--- src/rtl/keypad_pkg.sv ---
// Shared types and helpers for the 4x4 keypad scanner: FSM state encoding,
// special key codes, the row/column to key-code map and row-pattern helpers.
// No ports; imported by keypad_scanner.
package keypad_pkg;

  typedef enum logic [1:0] {
    SCAN     = 2'd0,
    DEBOUNCE = 2'd1,
    PRESSED  = 2'd2,
    RELEASE  = 2'd3
  } state_e;

  localparam logic [3:0] KEY_STAR  = 4'hE;
  localparam logic [3:0] KEY_HASH  = 4'hF;
  // Rows are active-low with external pull-ups: all high means no key on the driven column.
  localparam logic [3:0] ROWS_IDLE = 4'hF;

  // Physical layout:  r0: 1 2 3 A | r1: 4 5 6 B | r2: 7 8 9 C | r3: * 0 # D
  function automatic logic [3:0] key_lookup(input logic [1:0] row_idx,
                                            input logic [1:0] col_idx);
    logic [3:0] code;
    code = 4'h0;
    case ({row_idx, col_idx})
      4'h0: code = 4'h1;
      4'h1: code = 4'h2;
      4'h2: code = 4'h3;
      4'h3: code = 4'hA;
      4'h4: code = 4'h4;
      4'h5: code = 4'h5;
      4'h6: code = 4'h6;
      4'h7: code = 4'hB;
      4'h8: code = 4'h7;
      4'h9: code = 4'h8;
      4'hA: code = 4'h9;
      4'hB: code = 4'hC;
      4'hC: code = KEY_STAR;
      4'hD: code = 4'h0;
      4'hE: code = KEY_HASH;
      4'hF: code = 4'hD;
      default: code = 4'h0;
    endcase
    return code;
  endfunction

  // True when exactly one row is pulled low; zero or several low rows
  // (no key, or a ghosting/multi-key pattern) are rejected.
  function automatic logic onehot0_low(input logic [3:0] rs);
    logic [3:0] low;
    low = ~rs;
    return (low != 4'h0) && ((low & (low - 4'h1)) == 4'h0);
  endfunction

  // Index of the low row; only meaningful when onehot0_low() holds.
  function automatic logic [1:0] low_row_idx(input logic [3:0] rs);
    logic [1:0] idx;
    idx = 2'd0;
    if (!rs[0])      idx = 2'd0;
    else if (!rs[1]) idx = 2'd1;
    else if (!rs[2]) idx = 2'd2;
    else if (!rs[3]) idx = 2'd3;
    return idx;
  endfunction

endpackage

--- src/rtl/keypad_scanner_if.sv ---
// Keypad-side and key-event signals of the scanner, bundled for port lists.
// master: the scanner (reads row_in, drives column and key outputs).
// slave:  the keypad/consumer side (drives row_in, observes the rest).
interface keypad_scanner_if;

  logic [3:0] row_in;     // active-low rows from the matrix, asynchronous
  logic [3:0] col_out;    // active-low column drive, one bit low
  logic [3:0] key_code;   // last accepted key
  logic       key_valid;  // one-cycle strobe per accepted press
  logic       key_held;   // accepted press not yet released

  modport master (
    input  row_in,
    output col_out,
    output key_code,
    output key_valid,
    output key_held
  );

  modport slave (
    output row_in,
    input  col_out,
    input  key_code,
    input  key_valid,
    input  key_held
  );

endinterface

--- src/rtl/sync_2ff.sv ---
// Two-flop synchroniser for a bus of independent asynchronous bits.
// Latency: 2 cycles. No backpressure; the input is sampled every cycle.
// Ports: clk, rst (sync, active-high, loads RST_VAL), d (async in), q (synchronised out).
module sync_2ff #(
  parameter int               WIDTH   = 4,
  parameter logic [WIDTH-1:0] RST_VAL = '1
) (
  input  logic             clk,
  input  logic             rst,
  input  logic [WIDTH-1:0] d,
  output logic [WIDTH-1:0] q
);

  logic [WIDTH-1:0] meta_q, meta_d;
  logic [WIDTH-1:0] sync_q, sync_d;

  always_comb begin
    meta_d = d;
    sync_d = meta_q;
  end

  always_ff @(posedge clk) begin
    if (rst) begin
      meta_q <= RST_VAL;
      sync_q <= RST_VAL;
    end else begin
      meta_q <= meta_d;
      sync_q <= sync_d;
    end
  end

  assign q = sync_q;

endmodule

--- src/rtl/keypad_scanner.sv ---
// Scans a 4x4 active-low keypad, debounces press and release, emits one key code per press.
// Latency: <= 2 (sync) + SCAN_TICKS + DEBOUNCE_CYCLES + 1 cycles from a stable press on the driven column.
// Backpressure: none; key_valid is a one-cycle strobe that the consumer must take when it fires.
// Ports: clk, rst (sync, active-high); kp (master): row_in in, col_out/key_code/key_valid/key_held out.
module keypad_scanner
  import keypad_pkg::*;
#(
  parameter int SCAN_TICKS      = 1000,
  parameter int DEBOUNCE_CYCLES = 500000
) (
  input  logic                    clk,
  input  logic                    rst,
  keypad_scanner_if.master        kp
);

  localparam int SW = $clog2(SCAN_TICKS) + 1;
  localparam int DW = $clog2(DEBOUNCE_CYCLES) + 1;
  localparam logic [SW-1:0] SCAN_LAST = SW'(SCAN_TICKS - 1);
  localparam logic [DW-1:0] DEB_LAST  = DW'(DEBOUNCE_CYCLES - 1);

  logic [3:0] rs;  // synchronised rows

  sync_2ff #(
    .WIDTH   (4),
    .RST_VAL (4'hF)
  ) u_row_sync (
    .clk (clk),
    .rst (rst),
    .d   (kp.row_in),
    .q   (rs)
  );

  state_e        state_q,    state_d;
  logic [1:0]    col_idx_q,  col_idx_d;
  logic [3:0]    col_out_q,  col_out_d;
  logic [SW-1:0] scan_cnt_q, scan_cnt_d;
  logic [DW-1:0] dcnt_q,     dcnt_d;
  logic [3:0]    cand_q,     cand_d;      // row pattern that started the debounce
  logic [3:0]    key_code_q, key_code_d;
  logic          key_valid_q, key_valid_d;
  logic          key_held_q,  key_held_d;

  always_comb begin
    state_d     = state_q;
    col_idx_d   = col_idx_q;
    scan_cnt_d  = scan_cnt_q;
    dcnt_d      = dcnt_q;
    cand_d      = cand_q;
    key_code_d  = key_code_q;
    key_valid_d = 1'b0;
    key_held_d  = key_held_q;

    case (state_q)
      SCAN: begin
        // Dwell on the column long enough for the new drive to reach rs
        // through the synchroniser before the rows are judged.
        if (scan_cnt_q == SCAN_LAST) begin
          scan_cnt_d = '0;
          if (onehot0_low(rs)) begin
            cand_d  = rs;
            dcnt_d  = '0;
            state_d = DEBOUNCE;
          end else begin
            col_idx_d = col_idx_q + 2'd1;
          end
        end else begin
          scan_cnt_d = scan_cnt_q + 1'b1;
        end
      end

      DEBOUNCE: begin
        // The press is accepted on the DEBOUNCE_CYCLES-th consecutive matching cycle.
        if (rs != cand_q) begin
          state_d    = SCAN;
          col_idx_d  = col_idx_q + 2'd1;
          scan_cnt_d = '0;
          dcnt_d     = '0;
        end else if (dcnt_q == DEB_LAST) begin
          state_d     = PRESSED;
          key_code_d  = key_lookup(low_row_idx(cand_q), col_idx_q);
          key_valid_d = 1'b1;
          key_held_d  = 1'b1;
          dcnt_d      = '0;
        end else begin
          dcnt_d = dcnt_q + 1'b1;
        end
      end

      PRESSED: begin
        // Column stays frozen; further keys on this column are ignored
        // until every row reads released.
        if (rs == ROWS_IDLE) begin
          state_d = RELEASE;
          dcnt_d  = '0;
        end
      end

      RELEASE: begin
        if (rs != ROWS_IDLE) begin
          state_d = PRESSED;
          dcnt_d  = '0;
        end else if (dcnt_q == DEB_LAST) begin
          state_d    = SCAN;
          key_held_d = 1'b0;
          col_idx_d  = col_idx_q + 2'd1;
          scan_cnt_d = '0;
          dcnt_d     = '0;
        end else begin
          dcnt_d = dcnt_q + 1'b1;
        end
      end

      default: begin
        state_d    = SCAN;
        scan_cnt_d = '0;
        dcnt_d     = '0;
      end
    endcase

    col_out_d = ~(4'b0001 << col_idx_d);
  end

  always_ff @(posedge clk) begin
    if (rst) begin
      state_q     <= SCAN;
      col_idx_q   <= 2'd0;
      col_out_q   <= 4'b1110;
      scan_cnt_q  <= '0;
      dcnt_q      <= '0;
      cand_q      <= 4'hF;
      key_code_q  <= 4'h0;
      key_valid_q <= 1'b0;
      key_held_q  <= 1'b0;
    end else begin
      state_q     <= state_d;
      col_idx_q   <= col_idx_d;
      col_out_q   <= col_out_d;
      scan_cnt_q  <= scan_cnt_d;
      dcnt_q      <= dcnt_d;
      cand_q      <= cand_d;
      key_code_q  <= key_code_d;
      key_valid_q <= key_valid_d;
      key_held_q  <= key_held_d;
    end
  end

  assign kp.col_out   = col_out_q;
  assign kp.key_code  = key_code_q;
  assign kp.key_valid = key_valid_q;
  assign kp.key_held  = key_held_q;

endmodule

--- src/flat_wrapper.sv ---
// flat-port wrapper written by rule: the top's interface ports become plain ports
module keypad_scanner_flat import keypad_pkg::*;
#(
  parameter int SCAN_TICKS      = 1000,
  parameter int DEBOUNCE_CYCLES = 500000
)
  (clk, rst, kp_row_in, kp_col_out, kp_key_code, kp_key_valid, kp_key_held);
  keypad_scanner_if kp_i ();
  input  logic clk;
  input  logic rst;
  input wire logic [$bits(kp_i.row_in)-1:0] kp_row_in;
  output wire logic [$bits(kp_i.col_out)-1:0] kp_col_out;
  output wire logic [$bits(kp_i.key_code)-1:0] kp_key_code;
  output wire logic [$bits(kp_i.key_valid)-1:0] kp_key_valid;
  output wire logic [$bits(kp_i.key_held)-1:0] kp_key_held;
  assign kp_i.row_in = kp_row_in;
  assign kp_col_out = kp_i.col_out;
  assign kp_key_code = kp_i.key_code;
  assign kp_key_valid = kp_i.key_valid;
  assign kp_key_held = kp_i.key_held;
  keypad_scanner #(.SCAN_TICKS(SCAN_TICKS), .DEBOUNCE_CYCLES(DEBOUNCE_CYCLES)) u_core (.clk(clk), .rst(rst), .kp(kp_i));
endmodule
--- config.mk ---
export PLATFORM = asap7
export DESIGN_NAME = keypad_scanner_flat
export DESIGN_NICKNAME = d
export VERILOG_FILES = /design/src/rtl/keypad_pkg.sv /design/src/rtl/keypad_scanner_if.sv /design/src/rtl/sync_2ff.sv /design/src/rtl/keypad_scanner.sv /design/src/flat_wrapper.sv
export SDC_FILE = /design/constraint.sdc
export NUM_CORES = 1
export LEC_CHECK = 0
export ABC_AREA = 1
export ABC_CLOCK_PERIOD_IN_PS = 520
export BUFFER_PORTS_ARGS = -buffer_cell BUFx2_ASAP7_75t_R
export CAP_MARGIN = 15
export CORE_MARGIN = 0.5
export CORE_UTILIZATION = 28
export CORNER = WC
export CTS_CLUSTER_DIAMETER = 50
export DETAILED_ROUTE_END_ITERATION = 16
export PLACE_DENSITY = 0.5
export SETUP_SLACK_MARGIN = 5.0
export SLEW_MARGIN = 20
export SYNTH_ARGS = -nofsm -noshare
export SYNTH_HDL_FRONTEND = slang
export SYNTH_SLANG_ARGS = --single-unit
--- constraint.sdc ---
# times in ps, capacitances in fF
create_clock -name clk -period 520 [get_ports clk]
set_input_delay 78 -clock clk [delete_from_list [all_inputs] [get_ports clk]]
set_output_delay 78 -clock clk [all_outputs]
set_load 1 [all_outputs]
--- asap7_excerpts/config.mk ---
# Some lines of asap7/config.mk
# The design's config.mk overrides what is set with ?=.
export DONT_USE_CELLS          = *x1p*_ASAP7* *xp*_ASAP7*
export DONT_USE_CELLS          += SDF* ICG*
export PLACE_DENSITY ?= 0.60
export MIN_ROUTING_LAYER       ?= M2
export MIN_CLK_ROUTING_LAYER   ?= M4
export MAX_ROUTING_LAYER       ?= M7
--- asap7_excerpts/tech.lef ---
# Some lines of asap7/lef/asap7_tech_1x_201209.lef
LAYER M1
  TYPE ROUTING ;
  DIRECTION VERTICAL ;
  PITCH 0.036 ;
  WIDTH 0.018 ;
END M1
LAYER M2
  TYPE ROUTING ;
  DIRECTION HORIZONTAL ;
  WIDTH 0.018 ;
  PITCH 0.045 0.036 ;
END M2
LAYER M3
  TYPE ROUTING ;
  DIRECTION VERTICAL ;
  PITCH 0.036 ;
  WIDTH 0.018 ;
END M3
LAYER M4
  TYPE ROUTING ;
  DIRECTION HORIZONTAL ;
  PITCH 0.048 ;
  WIDTH 0.024 ;
END M4
LAYER M5
  TYPE ROUTING ;
  DIRECTION VERTICAL ;
  PITCH 0.048 ;
  WIDTH 0.024 ;
END M5
LAYER M6
  TYPE ROUTING ;
  DIRECTION HORIZONTAL ;
  PITCH 0.064 ;
  WIDTH 0.032 ;
END M6
LAYER M7
  TYPE ROUTING ;
  DIRECTION VERTICAL ;
  PITCH 0.064 ;
  WIDTH 0.032 ;
  TYPE ROUTING ;
  DIRECTION VERTICAL ;
END M7
# Some lines of asap7/lef/asap7sc7p5t_28_R_1x_220121a.lef
SITE asap7sc7p5t
  CLASS CORE ;
  SIZE 0.054 BY 0.270 ;
END asap7sc7p5t
--- asap7_excerpts/setRC.tcl ---
# Some lines of asap7/setRC.tcl
# Resistance in kohm and capacitance in fF, per um of wire. Final timing uses extracted values instead.
set_layer_rc -layer M2 -resistance 4.62311E-02 -capacitance 1.84542E-01
set_layer_rc -layer M3 -resistance 3.63251E-02 -capacitance 1.53955E-01
set_layer_rc -layer M4 -resistance 2.03083E-02 -capacitance 1.89434E-01
set_layer_rc -layer M5 -resistance 1.93005E-02 -capacitance 1.71593E-01
set_layer_rc -layer M6 -resistance 1.18619E-02 -capacitance 1.76146E-01
set_layer_rc -layer M7 -resistance 1.25311E-02 -capacitance 1.47030E-01
set_wire_rc -signal -resistance 3.23151E-02 -capacitance 1.73323E-01
set_wire_rc -clock -resistance 5.13971E-02 -capacitance 1.44549E-01
--- asap7_excerpts/cells.lib ---
/* Excerpt of the cell library that the flow read, with its values unchanged. It holds, for a
   selection of cell families, the type with the most instances after synthesis of the first run. It
   also covers part of the worst setup path after synthesis of the first run. Some of that path's
   arcs have their delay table, with only the index points near the path's slews and loads. Units
   and nominal conditions, the same in each file, are given once. Everything else is left out. */
/* asap7/lib/NLDM/asap7sc7p5t_AO_RVT_SS_nldm_211120.lib.gz */
library (asap7sc7p5t_AO_RVT_SS_nldm_211120) {
  delay_model : table_lookup;
  capacitive_load_unit (1,ff);
  leakage_power_unit : "1pW";
  time_unit : "1ps";
  voltage_unit : "1V";
  nom_temperature : 100;
  nom_voltage : 0.63;
  operating_conditions (PVT_0P63V_100C) {
    process : 1;
    temperature : 100;
    voltage : 0.63;
  }
  lu_table_template (delay_template_7x7_x1) {
    variable_1 : input_net_transition;
    variable_2 : total_output_net_capacitance;
  }
  cell (AOI21x1_ASAP7_75t_R) {
    area : 0.11664;
    pin (Y) {
      direction : output;
      function : "(!A1 * !B) + (!A2 * !B)";
      max_capacitance : 23.04;
      timing () {
        related_pin : "A2";
        timing_sense : negative_unate;
        timing_type : combinational;
        cell_fall (delay_template_7x7_x1) {
          index_1 ("20, 40");
          index_2 ("1.44, 2.88, 5.76, 11.52");
          values ( \
            "18.0327, 24.4116, 37.0325, 62.1217", \
            "22.541, 29.6529, 42.3561, 67.3066" \
          );
        }
      }
    }
    pin (A1) {
      direction : input;
      capacitance : 1.02945;
    }
    pin (A2) {
      direction : input;
      capacitance : 0.885352;
    }
    pin (B) {
      direction : input;
      capacitance : 1.06635;
    }
  }
}
/* asap7/lib/NLDM/asap7sc7p5t_INVBUF_RVT_SS_nldm_220122.lib.gz */
library (asap7sc7p5t_INVBUF_RVT_SS_nldm_211120) {
  cell (INVx1_ASAP7_75t_R) {
    area : 0.04374;
    leakage_power () {
      value : 707.158;
    }
    pin (Y) {
      direction : output;
      function : "!A";
      max_capacitance : 46.08;
    }
    pin (A) {
      direction : input;
      capacitance : 0.578766;
    }
  }
}
/* asap7/lib/NLDM/asap7sc7p5t_SEQ_RVT_SS_nldm_220123.lib */
library (asap7sc7p5t_SEQ_RVT_SS_nldm_220123) {
  lu_table_template (delay_template_7x7) {
    variable_1 : input_net_transition;
    variable_2 : total_output_net_capacitance;
  }
  cell (DFFHQNx1_ASAP7_75t_R) {
    area : 0.2916;
    leakage_power () {
      value : 3148.24;
    }
    pin (QN) {
      direction : output;
      function : "IQN";
      max_capacitance : 46.08;
      timing () {
        related_pin : "CLK";
        timing_sense : non_unate;
        timing_type : rising_edge;
        cell_rise (delay_template_7x7) {
          index_1 ("5, 10");
          index_2 ("2.88, 5.76");
          values ( \
            "89.0468, 110.158", \
            "90.8545, 111.962" \
          );
        }
      }
    }
    pin (CLK) {
      direction : input;
      capacitance : 0.446638;
    }
    pin (D) {
      direction : input;
      capacitance : 0.524726;
    }
    ff (IQN,IQNN) {
      clocked_on : "CLK";
      next_state : "!D";
    }
  }
}
/* asap7/lib/NLDM/asap7sc7p5t_SIMPLE_RVT_SS_nldm_211120.lib.gz */
library (asap7sc7p5t_SIMPLE_RVT_SS_nldm_211120) {
  lu_table_template (delay_template_7x7_x1) {
    variable_1 : input_net_transition;
    variable_2 : total_output_net_capacitance;
  }
  cell (NAND2x1_ASAP7_75t_R) {
    area : 0.08748;
    pin (Y) {
      direction : output;
      function : "(!A) + (!B)";
      max_capacitance : 46.08;
      timing () {
        related_pin : "A";
        timing_sense : negative_unate;
        timing_type : combinational;
        cell_rise (delay_template_7x7_x1) {
          index_1 ("40, 80");
          index_2 ("0.72, 1.44, 2.88");
          values ( \
            "27.0473, 32.5429, 42.1174", \
            "36.5192, 44.0199, 56.3233" \
          );
        }
      }
    }
    pin (A) {
      direction : input;
      capacitance : 0.924899;
    }
    pin (B) {
      direction : input;
      capacitance : 0.924444;
    }
  }
  cell (NOR2x1_ASAP7_75t_R) {
    area : 0.08748;
    leakage_power () {
      value : 1352.53;
    }
    pin (Y) {
      direction : output;
      function : "(!A * !B)";
      max_capacitance : 46.08;
      timing () {
        related_pin : "A";
        timing_sense : negative_unate;
        timing_type : combinational;
        cell_fall (delay_template_7x7_x1) {
          index_1 ("20, 40, 80, 160");
          index_2 ("1.44, 2.88, 5.76");
          values ( \
            "21.118, 28.2535, 42.3532", \
            "28.3449, 35.9602, 49.8647", \
            "38.8807, 49.1963, 65.5221", \
            "54.0087, 68.5181, 90.6727" \
          );
        }
      }
    }
    pin (A) {
      direction : input;
      capacitance : 0.940205;
    }
    pin (B) {
      direction : input;
      capacitance : 0.955654;
    }
  }
}
Use of the excerpt's cells after synthesis of the first run
{"cell_type": "NOR2x1", "count": 66, "area_um2": 5.774}
{"cell_type": "INVx1", "count": 58, "area_um2": 2.537}
{"cell_type": "DFFHQNx1", "count": 57, "area_um2": 16.621}
{"cell_type": "NAND2x1", "count": 57, "area_um2": 4.986}
{"cell_type": "AOI21x1", "count": 30, "area_um2": 3.499}
{"cell_type": "types not in the excerpt (27)", "count": 212, "area_um2": 24.407}
{"cell_type": "total", "count": 480, "area_um2": 57.824}

Worst setup path after synthesis of the first run, arc by arc
OpenSTA, ideal clock, no wires.
{"block": "synth_path_start", "path_type": "reg2reg", "launch_clk_at_ps": 0.0}
{"cell_type": "DFFHQNx1", "pins": "CLK->QN", "edge_in_out": "rise->rise", "input_transition_ps": 0.0, "fanout": 5, "output_load_fF": 3.96, "cell_delay_ps": 95.2}
{"cell_type": "NOR3x1", "pins": "C->Y", "edge_in_out": "rise->fall", "input_transition_ps": 73.3, "fanout": 6, "output_load_fF": 5.45, "cell_delay_ps": 65.6}
{"cell_type": "NAND2x1", "pins": "A->Y", "edge_in_out": "fall->rise", "input_transition_ps": 77.3, "fanout": 1, "output_load_fF": 0.91, "cell_delay_ps": 37.8}
{"cell_type": "NOR2x1", "pins": "A->Y", "edge_in_out": "rise->fall", "input_transition_ps": 40.4, "fanout": 2, "output_load_fF": 1.81, "cell_delay_ps": 30.4}
{"cell_type": "NAND2x1", "pins": "B->Y", "edge_in_out": "fall->rise", "input_transition_ps": 31.3, "fanout": 1, "output_load_fF": 0.89, "cell_delay_ps": 22.0}
{"cell_type": "AOI21x1", "pins": "A2->Y", "edge_in_out": "rise->fall", "input_transition_ps": 29.1, "fanout": 5, "output_load_fF": 4.93, "cell_delay_ps": 35.8}
{"cell_type": "INVx2", "pins": "A->Y", "edge_in_out": "fall->rise", "input_transition_ps": 54.4, "fanout": 2, "output_load_fF": 2.07, "cell_delay_ps": 24.8}
{"cell_type": "BUFx6f", "pins": "A->Y", "edge_in_out": "rise->rise", "input_transition_ps": 29.4, "fanout": 10, "output_load_fF": 9.17, "cell_delay_ps": 36.9}
{"cell_type": "NOR2x2", "pins": "B->Y", "edge_in_out": "rise->fall", "input_transition_ps": 28.1, "fanout": 2, "output_load_fF": 1.67, "cell_delay_ps": 18.4}
{"cell_type": "XOR2x2", "pins": "A->Y", "edge_in_out": "fall->fall", "input_transition_ps": 31.6, "fanout": 1, "output_load_fF": 1.92, "cell_delay_ps": 49.6}
{"cell_type": "NOR2x2", "pins": "B->Y", "edge_in_out": "fall->rise", "input_transition_ps": 21.8, "fanout": 1, "output_load_fF": 0.52, "cell_delay_ps": 13.9}
{"block": "synth_capture", "arrival_time_ps": 430.3, "t_required_ps": 491.4, "setup_slack_ps": 61.1}

==> results of run 1 <==
==> placed cells by master (no fill, tap or decap), types with 17 or more instances in the layout <==
cell / n
AOI21x1: 30
NOR2x1: 66
INVx1: 58
OAI21x1: 21
NAND2x1: 57
DFFHQNx1: 57
BUFx2: 34
AND2x2: 17
AO21x1: 27
OA21x2: 19
==> final cells by class <==
cell class / instances / share of cell area
clock buffer: 14 / 0.03215
inverter: 64 / 0.04685
timing repair buffer: 34 / 0.04019
multi-input combinational: 336 / 0.5680
tap: 106 / 0.04869
sequential: 57 / 0.2618
clock inverter: 2 / 0.002297
==> registers in the layout, summed over array words and instances (netlist names), 2 cells and up <==
register                  flops
u_core.cand_q                 4
u_core.kp.key_code            4
u_core.state_q                2
u_core.col_idx_q              2
u_core.dcnt_q                20
u_core.kp.col_out             4
u_core.u_row_sync.meta_q      4
u_core.u_row_sync.q           4
u_core.scan_cnt_q            11
==> worst max-delay path, stage by stage (launching register included) <==
cell	delay, ps
DFFHQNx1	112
NOR2x1	53
OAI21x1	31
AOI21x1	39
NAND2x1	24
AOI21x1	49
INVx3	53
NOR2x1	34
XOR2x2	52
NOR2x2	15
==> layer usage <==
layer  vias to the layer above  global-route usage  wire (um)
M3                          81              0.1109        485
M4                          20             0.01756         40
M1                        1565                   -          -
M7                           -                   0          0
M5                           0             0.01875         20
M6                           0                   0          0
M2                        2008              0.1313        462
==> through the flow <==
stage | instances | power, W | worst slack [ps] | util | hold slack, ps
finish | 613 | 0.0003542 | 35.14 | 0.3100 | 19.17
global route | 613 | 0.0003671 | 10.17 | 0.3100 | 9.756
CTS | 613 | 0.0003568 | 20.72 | 0.3099 | 15.49
detailed placement | 597 | 0.0002571 | 22.28 | 0.2993 | 67.88
global placement | 597 | 0.0002562 | 39.20 | 0.2993 | 67.94
floorplan | 480 | 0.0002479 | 61.09 | - | 67.36
==> worst min path at each step <==
stage / start / endpoint / cells past startpoint
final: kp_row_in[0] / u_core.u_row_sync.meta_q[0]$_SDFF_PP1_ / 2
after global routing: kp_row_in[3] / u_core.u_row_sync.meta_q[3]$_SDFF_PP1_ / 2
after CTS: kp_row_in[3] / u_core.u_row_sync.meta_q[3]$_SDFF_PP1_ / 2
after detailed placement: u_core.u_row_sync.meta_q[1]$_SDFF_PP1_ / u_core.u_row_sync.q[1]$_SDFF_PP1_ / 1
after global placement: u_core.u_row_sync.meta_q[2]$_SDFF_PP1_ / u_core.u_row_sync.q[2]$_SDFF_PP1_ / 1
after floorplan: u_core.u_row_sync.meta_q[0]$_SDFF_PP1_ / u_core.u_row_sync.q[0]$_SDFF_PP1_ / 1
==> power breakdown <==
group	total (W)	internal [W]	switching, W
clock	0.000101	0.0000608	0.0000405
sequential	0.000123	0.000114	0.00000966
combinational	0.000129	0.0000444	0.0000844
==> repair_timing <==
| item | 4_1_cts | 5_1_grt |
|---|---|---|
| resized for setup | 0 | 1 |
| hold buffers | 0 | 0 |
| endpoints found under the setup margin | 0 | 1 |
==> logic make-up (layout without fill, tap and decap cells) <==
kind of cell | Yosys count | in the layout | share of synthesized area
AND/OR/NAND/NOR | 214 | 214 | 0.3797
AO/OA/AOI/OAI | 105 | 105 | 0.1967
buffers and inverters | 87 | 114 | 0.08901
flip-flops | 57 | 57 | 0.2874
XOR/XNOR | 17 | 17 | 0.04715
==> impl_results.md, run 1 <==
* Final setup violation count at 0
* Synthesis Warnings at 1
* Die ar. at 236.2 um2
* Synth Flop Type: DFFHQNx1
* Area Overhead vs Synth at 9.784%
* Total gr overflow at 0
* Starting Density at 0.2824
* GPL Wtd Cong at 0.5394
* Multi-input gate area at 36.06 um2
* Mapped Area at 57.82 um2
* Critical path type: reg2reg
* Setup Fix Bufs, Post-CTS at 0
* Total area of sequential cells at 16.62 um2
* Status: finished, final reports clean
* Yosys reg bits at 57
* Die height at 15.37 um
* Ports at 16
* Slew @ Worst Pin at 198.2 ps
* Max Clk Rate at 2062 MHz
* H-tree levels at 3
* Routed WL at 1.009 mm
* Most frequent cells after synthesis: 66 x NOR2x1, 58 x INVx1, 57 x DFFHQNx1, 57 x NAND2x1, 30 x AOI21x1
* Antenna Cells at 0
* Static leakage at 800.0 nW
* Placement row count at 53
* Syn Area/Cell at 0.1205 um2
* Hold Path Class: in2reg
* Max-Cap Viols at 0
* Mapped Cells at 480
* Layout net count at 508
* Final worst path period share at 0.9324
* CORE AREA at 204.8 um2
* Wire length per cell at 1.646 um
* Critical path peak fanout at 11
* Worst Path Arrival at 557 ps
* CTS Buf Count at 9
* RSZ-0062 raised after global routing: no
* Sequential area share after synthesis at 0.2874
* Post-synth ARST share at 0
* Final Hold Fails at 0
* Worst r2r path cells at 9
* Setup TNS Final at 0 ps
* FF-to-FF End: u_core.dcnt_q[13]$_SDFFE_PP0P_
* DRC at 0
* Iter 0 DRT Violations at 33
* Clk Latency, worst-skew pair at 93 ps
* Vias after detailed routing at 3674
* Max_slew headroom at 0.3806
* Drt first pass iters at 4
* Crit end category: flop
* Post-synth top area share at 0.2874
* Layout cell share with drive strength beyond 1 at 0.2702
* Cell variety after synth at 32
* Final HPWL DP at 769.1 um
* Clock-pin slew on the worst setup and hold paths at 31 ps
* End of the critical path: u_core.dcnt_q[13]$_SDFFE_PP0P_
* Final Max Tran Viols at 0
* Final Cell Area at 63.48 um2
* Fill cell total of the finished layout at 954
* Vias/cell at 5.993
* Largest area contributor in the netlist: DFFHQNx1
* Max Root-Sink Buffers at 2
* CTS Root Cell: BUFx4
* Global-route wire length before repair at 1.676 mm
* Buffers on Ports at 15
* VDD IR-drop max at 0.001427 V
* R2R Setup Slk at 35 ps
* Most frequent cell after synthesis: NOR2x1
* PD cells at 5580 nW/um2
* Setup Skew at 7.039 ps
* Critical Path Start: u_core.u_row_sync.q[1]$_SDFF_PP1_
* Top post-synthesis cells by area: DFFHQNx1 29%, NOR2x1 10%, NAND2x1 8.6%, AOI21x1 6.1%, NAND3x1 4.4%
* Critical path launch point type: flop
* WP data required at 592 ps
* Post-Place Cell Area at 61.28 um2
* Crit path time final at 484.9 ps
* CTS tree: built
* Die width at 15.37 um
* ANT nets after route at 0
* Syn Nets at 486
* Largest net degree at the start of global routing at 24
* Launching point of the worst reg2reg path: u_core.u_row_sync.q[1]$_SDFF_PP1_
* Total GRT Usage at 0.05715
* CTS sink cnt at 57
* Vias in the first global route at 3518
Note: power is estimated with default switching activity, not from simulation.
==> run 2, diff against run 1 <==
--- a/config.mk
+++ b/config.mk
@@ -10,11 +10,12 @@
 export BUFFER_PORTS_ARGS = -buffer_cell BUFx2_ASAP7_75t_R
 export CAP_MARGIN = 15
 export CORE_MARGIN = 0.5
-export CORE_UTILIZATION = 28
+export CORE_UTILIZATION = 40
 export CORNER = WC
 export CTS_CLUSTER_DIAMETER = 50
 export DETAILED_ROUTE_END_ITERATION = 16
-export PLACE_DENSITY = 0.5
+export PLACE_DENSITY = 0.63
+export RECOVER_POWER = 50
 export SETUP_SLACK_MARGIN = 5.0
 export SLEW_MARGIN = 20
 export SYNTH_ARGS = -nofsm -noshare
==> run 2 against run 1 <==
Against the previous run:
- clock-buffer cell count is 1 lower
- sequential power hardly changed
- cell area is 1.9% lower
- final cell count is 3.1% lower
- register-to-register slack worse by 15 ps
- fmax is 3.1% lower
==> impl_results.md, run 2 (synthesis results as in run 1) <==
* Power Total at 0.0003376 W (-4.7%)
* Antenna Cells at 0 (unchanged)
* Commonest non-fill, non-tap cell in the layout: NOR2x1
* Clock-pin slew on the worst setup and hold paths at 30 ps (about the same)
* WP data required at 593 ps (about the same)
* Critical path launch point type: flop
* CTS sink cnt at 57 (unchanged)
* Global-route wire length before repair at 1.589 mm (-5.2%)
* Buffers on Ports at 15 (unchanged)
* Max-Cap Viols at 0 (unchanged)
* Total GRT Usage at 0.07640 (+0.01925)
* Vias in the first global route at 3489 (-0.82%)
* Final Cell Area at 62.30 um2 (-1.9%)
* CTS Root Cell: BUFx4
* Starting Density at 0.4079 (+0.1255)
* Ports at 16 (unchanged)
* Critical path peak fanout at 15 (+4)
* Post-Place Cell Area at 60.61 um2 (-1.1%)
* Layout cell share with drive strength beyond 1 at 0.2648 (-0.005395)
* CTS resizes at 0 (unchanged)
* Final HPWL DP at 738.2 um (-4.0%)
* Max_slew headroom at 0.5591 (+0.1785)
* ANT nets after route at 0 (unchanged)
* Routed WL at 952 um (-5.6%)
* Most frequent cells in the layout: 67 x NOR2x1, 58 x INVx1, 57 x NAND2x1, 57 x DFFHQNx1, 33 x BUFx2
* Vias after detailed routing at 3674 (unchanged)
* Hold Path Class: in2reg
* Final Max Tran Viols at 0 (unchanged)
* Final worst path period share at 0.9621 (+0.02972)
* CORE AREA at 141.8 um2 (-31%)
* Die height at 13.02 um (-15%)
* Placed cell count at 578 (-3.2%)
* Static leakage at 784.1 nW (-2.0%)
* Worst Path Arrival at 573 ps (+16 ps)
* Max FFs per register at 20 (unchanged)
* Fill cell total of the finished layout at 729 (-24%)
* Final Hold Fails at 0 (unchanged)
* Die width at 13.02 um (-15%)
* Final setup violation count at 0 (unchanged)
* GPL Wtd Cong at 0.5265 (-2.4%)
* Status: finished, final reports clean
* Layout net count at 507 (-0.20%)
* Area Overhead vs Synth at 7.741%
* CTS Buf Count at 9 (unchanged)
* Largest registers: u_core.dcnt_q (20), u_core.scan_cnt_q (11)
* DRC at 0 (unchanged)
* Wire length per cell at 1.603 um (-2.6%)
* Setup Fix Bufs, Post-CTS at 0 (unchanged)
* H-tree levels at 3 (unchanged)
* Crit end category: flop
* Setup TNS Final at 0 ps (unchanged)
* Max Root-Sink Buffers at 2 (unchanged)
* Drt first pass iters at 3 (-1)
* Cts hold-fix bufs at 0 (unchanged)
* Total gr overflow at 0 (unchanged)
* R2R Setup Slk at 20 ps (-15 ps)
* Die ar. at 169.6 um2 (-28%)
* Slew @ Worst Pin at 141.1 ps (-57.11 ps)
* Critical path type: reg2reg
* WHS at 18.79 ps (-0.3738 ps)
* Vias/cell at 6.185 (+3.2%)
* Largest net degree at the start of global routing at 16 (-33%)
* Clk Latency, worst-skew pair at 93 ps (about the same)
* Crit path time final at 500.3 ps (+15.45 ps)
* Setup Skew at 6.701 ps (-0.3372 ps)
* Reg with most FFs: u_core.dcnt_q
* RSZ-0062 raised after global routing: no
* Iter 0 DRT Violations at 59 (+79%)
* Post-Layout Cell Count at 594 (-3.1%)
* CTS tree: built
* Placement row count at 44 (-17%)
* PD cells at 5418 nW/um2 (-2.9%)
* VDD IR-drop max at 0.001396 V (-2.2%)
* Max Clk Rate at 1999 MHz (-3.1%)
## run 2: final timing paths
path / startpoint / cells past startpoint / end
max: u_core.u_row_sync.q[2]$_SDFF_PP1_ / 7 / u_core.scan_cnt_q[6]$_SDFFE_PP0P_
min: kp_row_in[2] / 2 / u_core.u_row_sync.meta_q[2]$_SDFF_PP1_
max reg2reg: u_core.u_row_sync.q[2]$_SDFF_PP1_ / 7 / u_core.scan_cnt_q[6]$_SDFFE_PP0P_
min reg2reg: u_core.u_row_sync.meta_q[1]$_SDFF_PP1_ / 1 / u_core.u_row_sync.q[1]$_SDFF_PP1_
## run 2: cell type report
type,count,area (um2),area share
clock buffers,13,1.648,0.02645
flip-flops and latches,57,16.62,0.2668
well taps,88,2.566,0.04119
multi-input cells,336,35.88,0.5759
repair buffers,33,2.406,0.03861
inverters,64,2.960,0.04751
clock inverters,3,0.2187,0.003510
## run 2: per-layer routing
metal	GRT usage	up-vias	wire length [um]
M3	0.1502	97	474
M4	0.02722	20	62
M6	0	0	0
M7	0	-	0
M2	0.1727	1994	398
M5	0.02114	0	16
M1	-	1563	-
## run 2: through the flow
| step | setup WS (ps) | util |
|---|---|---|
| after global routing | 3.905 | 0.4394 |
| after detailed placement | 29.64 | 0.4275 |
| after floorplan | 61.09 | - |
| after global placement | 43.16 | 0.4275 |
| after CTS | 30.26 | 0.4407 |
| final | 19.68 | 0.4394 |
## run 2: power breakdown
group	internal (W)	switching, W	leakage, nW
sequential	0.000114	0.00000902	156
combinational	0.0000430	0.0000837	595
clock	0.0000476	0.0000399	32.6
total	0.000204	0.000133	784
## run 2: critical path: stages, from the launching register on
cell and delay (ps):
DFFHQNx1 120, XOR2x2 78, NOR2x2 20, AND3x1 42
NOR2x1 69, AND2x4 75, AND2x2 43, OA21x2 30
==> run 3, diff against run 2 <==
--- a/config.mk
+++ b/config.mk
@@ -9,7 +9,7 @@
 export ABC_CLOCK_PERIOD_IN_PS = 520
 export BUFFER_PORTS_ARGS = -buffer_cell BUFx2_ASAP7_75t_R
 export CAP_MARGIN = 15
-export CORE_MARGIN = 0.5
+export CORE_MARGIN = 1
 export CORE_UTILIZATION = 40
 export CORNER = WC
 export CTS_CLUSTER_DIAMETER = 50
@@ -17,6 +17,7 @@
 export PLACE_DENSITY = 0.63
 export RECOVER_POWER = 50
 export SETUP_SLACK_MARGIN = 5.0
+export SKIP_LAST_GASP = 1
 export SLEW_MARGIN = 20
 export SYNTH_ARGS = -nofsm -noshare
 export SYNTH_HDL_FRONTEND = slang
==> run 3 against run 2 <==
Against the previous run:
- fmax is 2.2% higher
- clock skew about the same
- clock power up 3.0%
- die area is 16% higher
- critical endpoint is now u_core.dcnt_q[13]$_SDFFE_PP0P_
- largest power group unchanged
==> impl_results.md, run 3 (synthesis results as in run 1) <==
* Vias/cell at 6.179 (-0.10%)
* FF-to-FF End: u_core.dcnt_q[13]$_SDFFE_PP0P_
* Global-route wire length before repair at 1.627 mm (+2.4%)
* Die ar. at 196.6 um2 (+16%)
* Post-Place Cell Area at 60.54 um2 (-0.12%)
* Max-Cap Viols at 0 (unchanged)
* Layout net count at 506 (-0.20%)
* Buffers on Ports at 15 (unchanged)
* Worst path cell trace: NOR2x1, OAI21x1, AOI21x1, NAND2x1, AOI21x1, INVx2, NOR2x1, XOR2x2, NOR2x2
* Wire length per cell at 1.595 um (-0.46%)
* Final worst path period share at 0.9414 (-0.02078)
* Placement row count at 44 (unchanged)
* Largest net degree at the start of global routing at 24 (+8)
* WP data required at 592 ps (about the same)
* Layout cell share with drive strength beyond 1 at 0.2634 (-0.001456)
* Critical path peak fanout at 11 (-4)
* PD cells at 5460 nW/um2 (+0.77%)
* Worst Path Arrival at 562 ps (-12 ps)
* Critical path type: reg2reg
* Drt first pass iters at 4 (+1)
* R2R Setup Slk at 30 ps (+11 ps)
* Setup Skew at 6.667 ps (-0.03397 ps)
* Most frequent cells in the layout: 66 x NOR2x1, 58 x INVx1, 58 x NAND2x1
* Cts hold-fix bufs at 0 (unchanged)
* Commonest non-fill, non-tap cell in the layout: NOR2x1
* Total GRT Usage at 0.06482 (-0.01158)
* Clock-pin slew on the worst setup and hold paths at 31 ps (about the same)
* Dpl ws at 31.67 ps (+2.023 ps)
* Power Total at 0.0003403 W (+0.82%)
* Slowest stage delay, CP at 114 ps (-6 ps)
* Final Max Tran Viols at 0 (unchanged)
* Die width at 14.02 um (+7.7%)
* Iter 0 DRT Violations at 47 (-20%)
* Static leakage at 786.1 nW (+0.25%)
* Area Overhead vs Synth at 7.792% (about the same)
* Final HPWL DP at 730.2 um (-1.1%)
* Routed WL at 946 um (-0.63%)
* RSZ-0062 raised after global routing: no
* Max_slew headroom at 0.3869 (-0.1721)
* Vias in the first global route at 3644 (+4.4%)
* Vias after detailed routing at 3664 (-0.27%)
* Reg with most FFs: u_core.dcnt_q
* Hold path cells at 2 (unchanged)
* Setup TNS Final at 0 ps (unchanged)
* Launching point of the worst reg2reg path: u_core.u_row_sync.q[0]$_SDFF_PP1_
* Total gr overflow at 0 (unchanged)
* CTS sink cnt at 57 (unchanged)
* Setup Fix Bufs, Post-CTS at 0 (unchanged)
* Max Root-Sink Buffers at 2 (unchanged)
* Worst r2r path cells at 9 (+2)
* H-tree levels at 3 (unchanged)
* Crit end category: flop
* Worst setup margin at 30.49 ps (+10.81 ps)
* Hold Path Class: in2reg
* Max FFs per register at 20 (unchanged)
* CTS Root Cell: BUFx4
* Antenna Cells at 0 (unchanged)
* Final Cell Area at 62.33 um2 (about the same)
* Clk Latency, worst-skew pair at 91 ps (-2 ps)
* Starting Density at 0.4060 (-0.001836)
* Ports at 16 (unchanged)
* ANT nets after route at 0 (unchanged)
* Hold_sp: kp_row_in[1]
* CTS Buf Count at 9 (unchanged)
* Largest registers: u_core.dcnt_q (20), u_core.scan_cnt_q (11)
* Status: finished, final reports clean
* Final Hold Fails at 0 (unchanged)
* VDD IR-drop max at 0.001866 V (+34%)
* Max Clk Rate at 2043 MHz (+2.2%)
* CORE AREA at 142.4 um2 (+0.45%)
* CTS resizes at 0 (unchanged)
* DRC at 0 (unchanged)
* Critical Path Start: u_core.u_row_sync.q[0]$_SDFF_PP1_
* Crit path time final at 489.5 ps (-10.81 ps)
* CTS tree: built
* GPL Wtd Cong at 0.5168 (-1.8%)
* WHS Endpoint: u_core.u_row_sync.meta_q[1]$_SDFF_PP1_
* Crit-path leading delay family: simple AND/OR/NAND/NOR gates
* Final setup violation count at 0 (unchanged)
* Buf/Inv on CP at 1 (+1)
* Critical path's slowest cell: DFFHQNx1
* Slew @ Worst Pin at 196.2 ps (+55.09 ps)
* Die height at 14.02 um (+7.7%)
* Critical path launch point type: flop
-- run 3: cell types whose count changed in the layout (fill, tap and decap cells not counted) --
cell and delta:
BUFx10 -2, BUFx24 +1, NAND2x1 +1, NAND2x2 -1, NOR2x1 -1, NOR2x2 +1
-- run 3: cell type report --
class	instances	area, um2
clock buffers	13	1.750
inverters	64	2.960
repair buffers	32	2.333
flip-flops and latches	57	16.62
clock inverters	3	0.2187
well taps	88	2.566
fillers	714	80.09
multi-input cells	336	35.88
-- run 3: report_power, final --
| part | internal (W) | switching [W] |
|---|---|---|
| combinational | 0.0000431 | 0.0000844 |
| sequential | 0.000114 | 0.00000832 |
| clock | 0.0000516 | 0.0000385 |
-- run 3: worst reg2reg max path, delay by kind of cell (launching register included) --
kind	cells	stage delay, ps
AOI/OAI and AO/OA	3	94
xor gates and xnor gates	1	54
buffers and inverters	1	63
DFF	1	114
and+or+nand+nor	4	147
-- run 3: worst max-delay path by stage --
stage	endpoint	slack, ps	cells after the start
final	u_core.dcnt_q[13]$_SDFFE_PP0P_	30	9
after global routing	u_core.dcnt_q[13]$_SDFFE_PP0P_	11	9
after CTS	u_core.dcnt_q[13]$_SDFFE_PP0P_	31	9
after detailed placement	u_core.dcnt_q[13]$_SDFFE_PP0P_	32	9
after global placement	u_core.dcnt_q[13]$_SDFFE_PP0P_	42	9
after floorplan	u_core.dcnt_q[1]$_SDFFE_PP0P_	61	10
-- run 3: layer usage --
metal | part of all wire | vias up | wire, um | global-route usage
M1 | - | 1561 | - | -
M2 | 0.43 | 1972 | 403 | 0.1465
M3 | 0.49 | 114 | 460 | 0.1275
M4 | 0.064 | 17 | 61 | 0.02074
M5 | 0.021 | 0 | 20 | 0.02016
M6 | 0 | 0 | 0 | 0
M7 | 0 | - | 0 | 0
-- run 3: per-stage QoR --
step                  util  hold slack [ps]  instances
floorplan                -            67.36        480
global placement    0.4251            68.13        577
detailed placement  0.4251            68.30        577
CTS                 0.4389            17.89        593
global route        0.4377            13.19        593
finish              0.4377            22.30        593
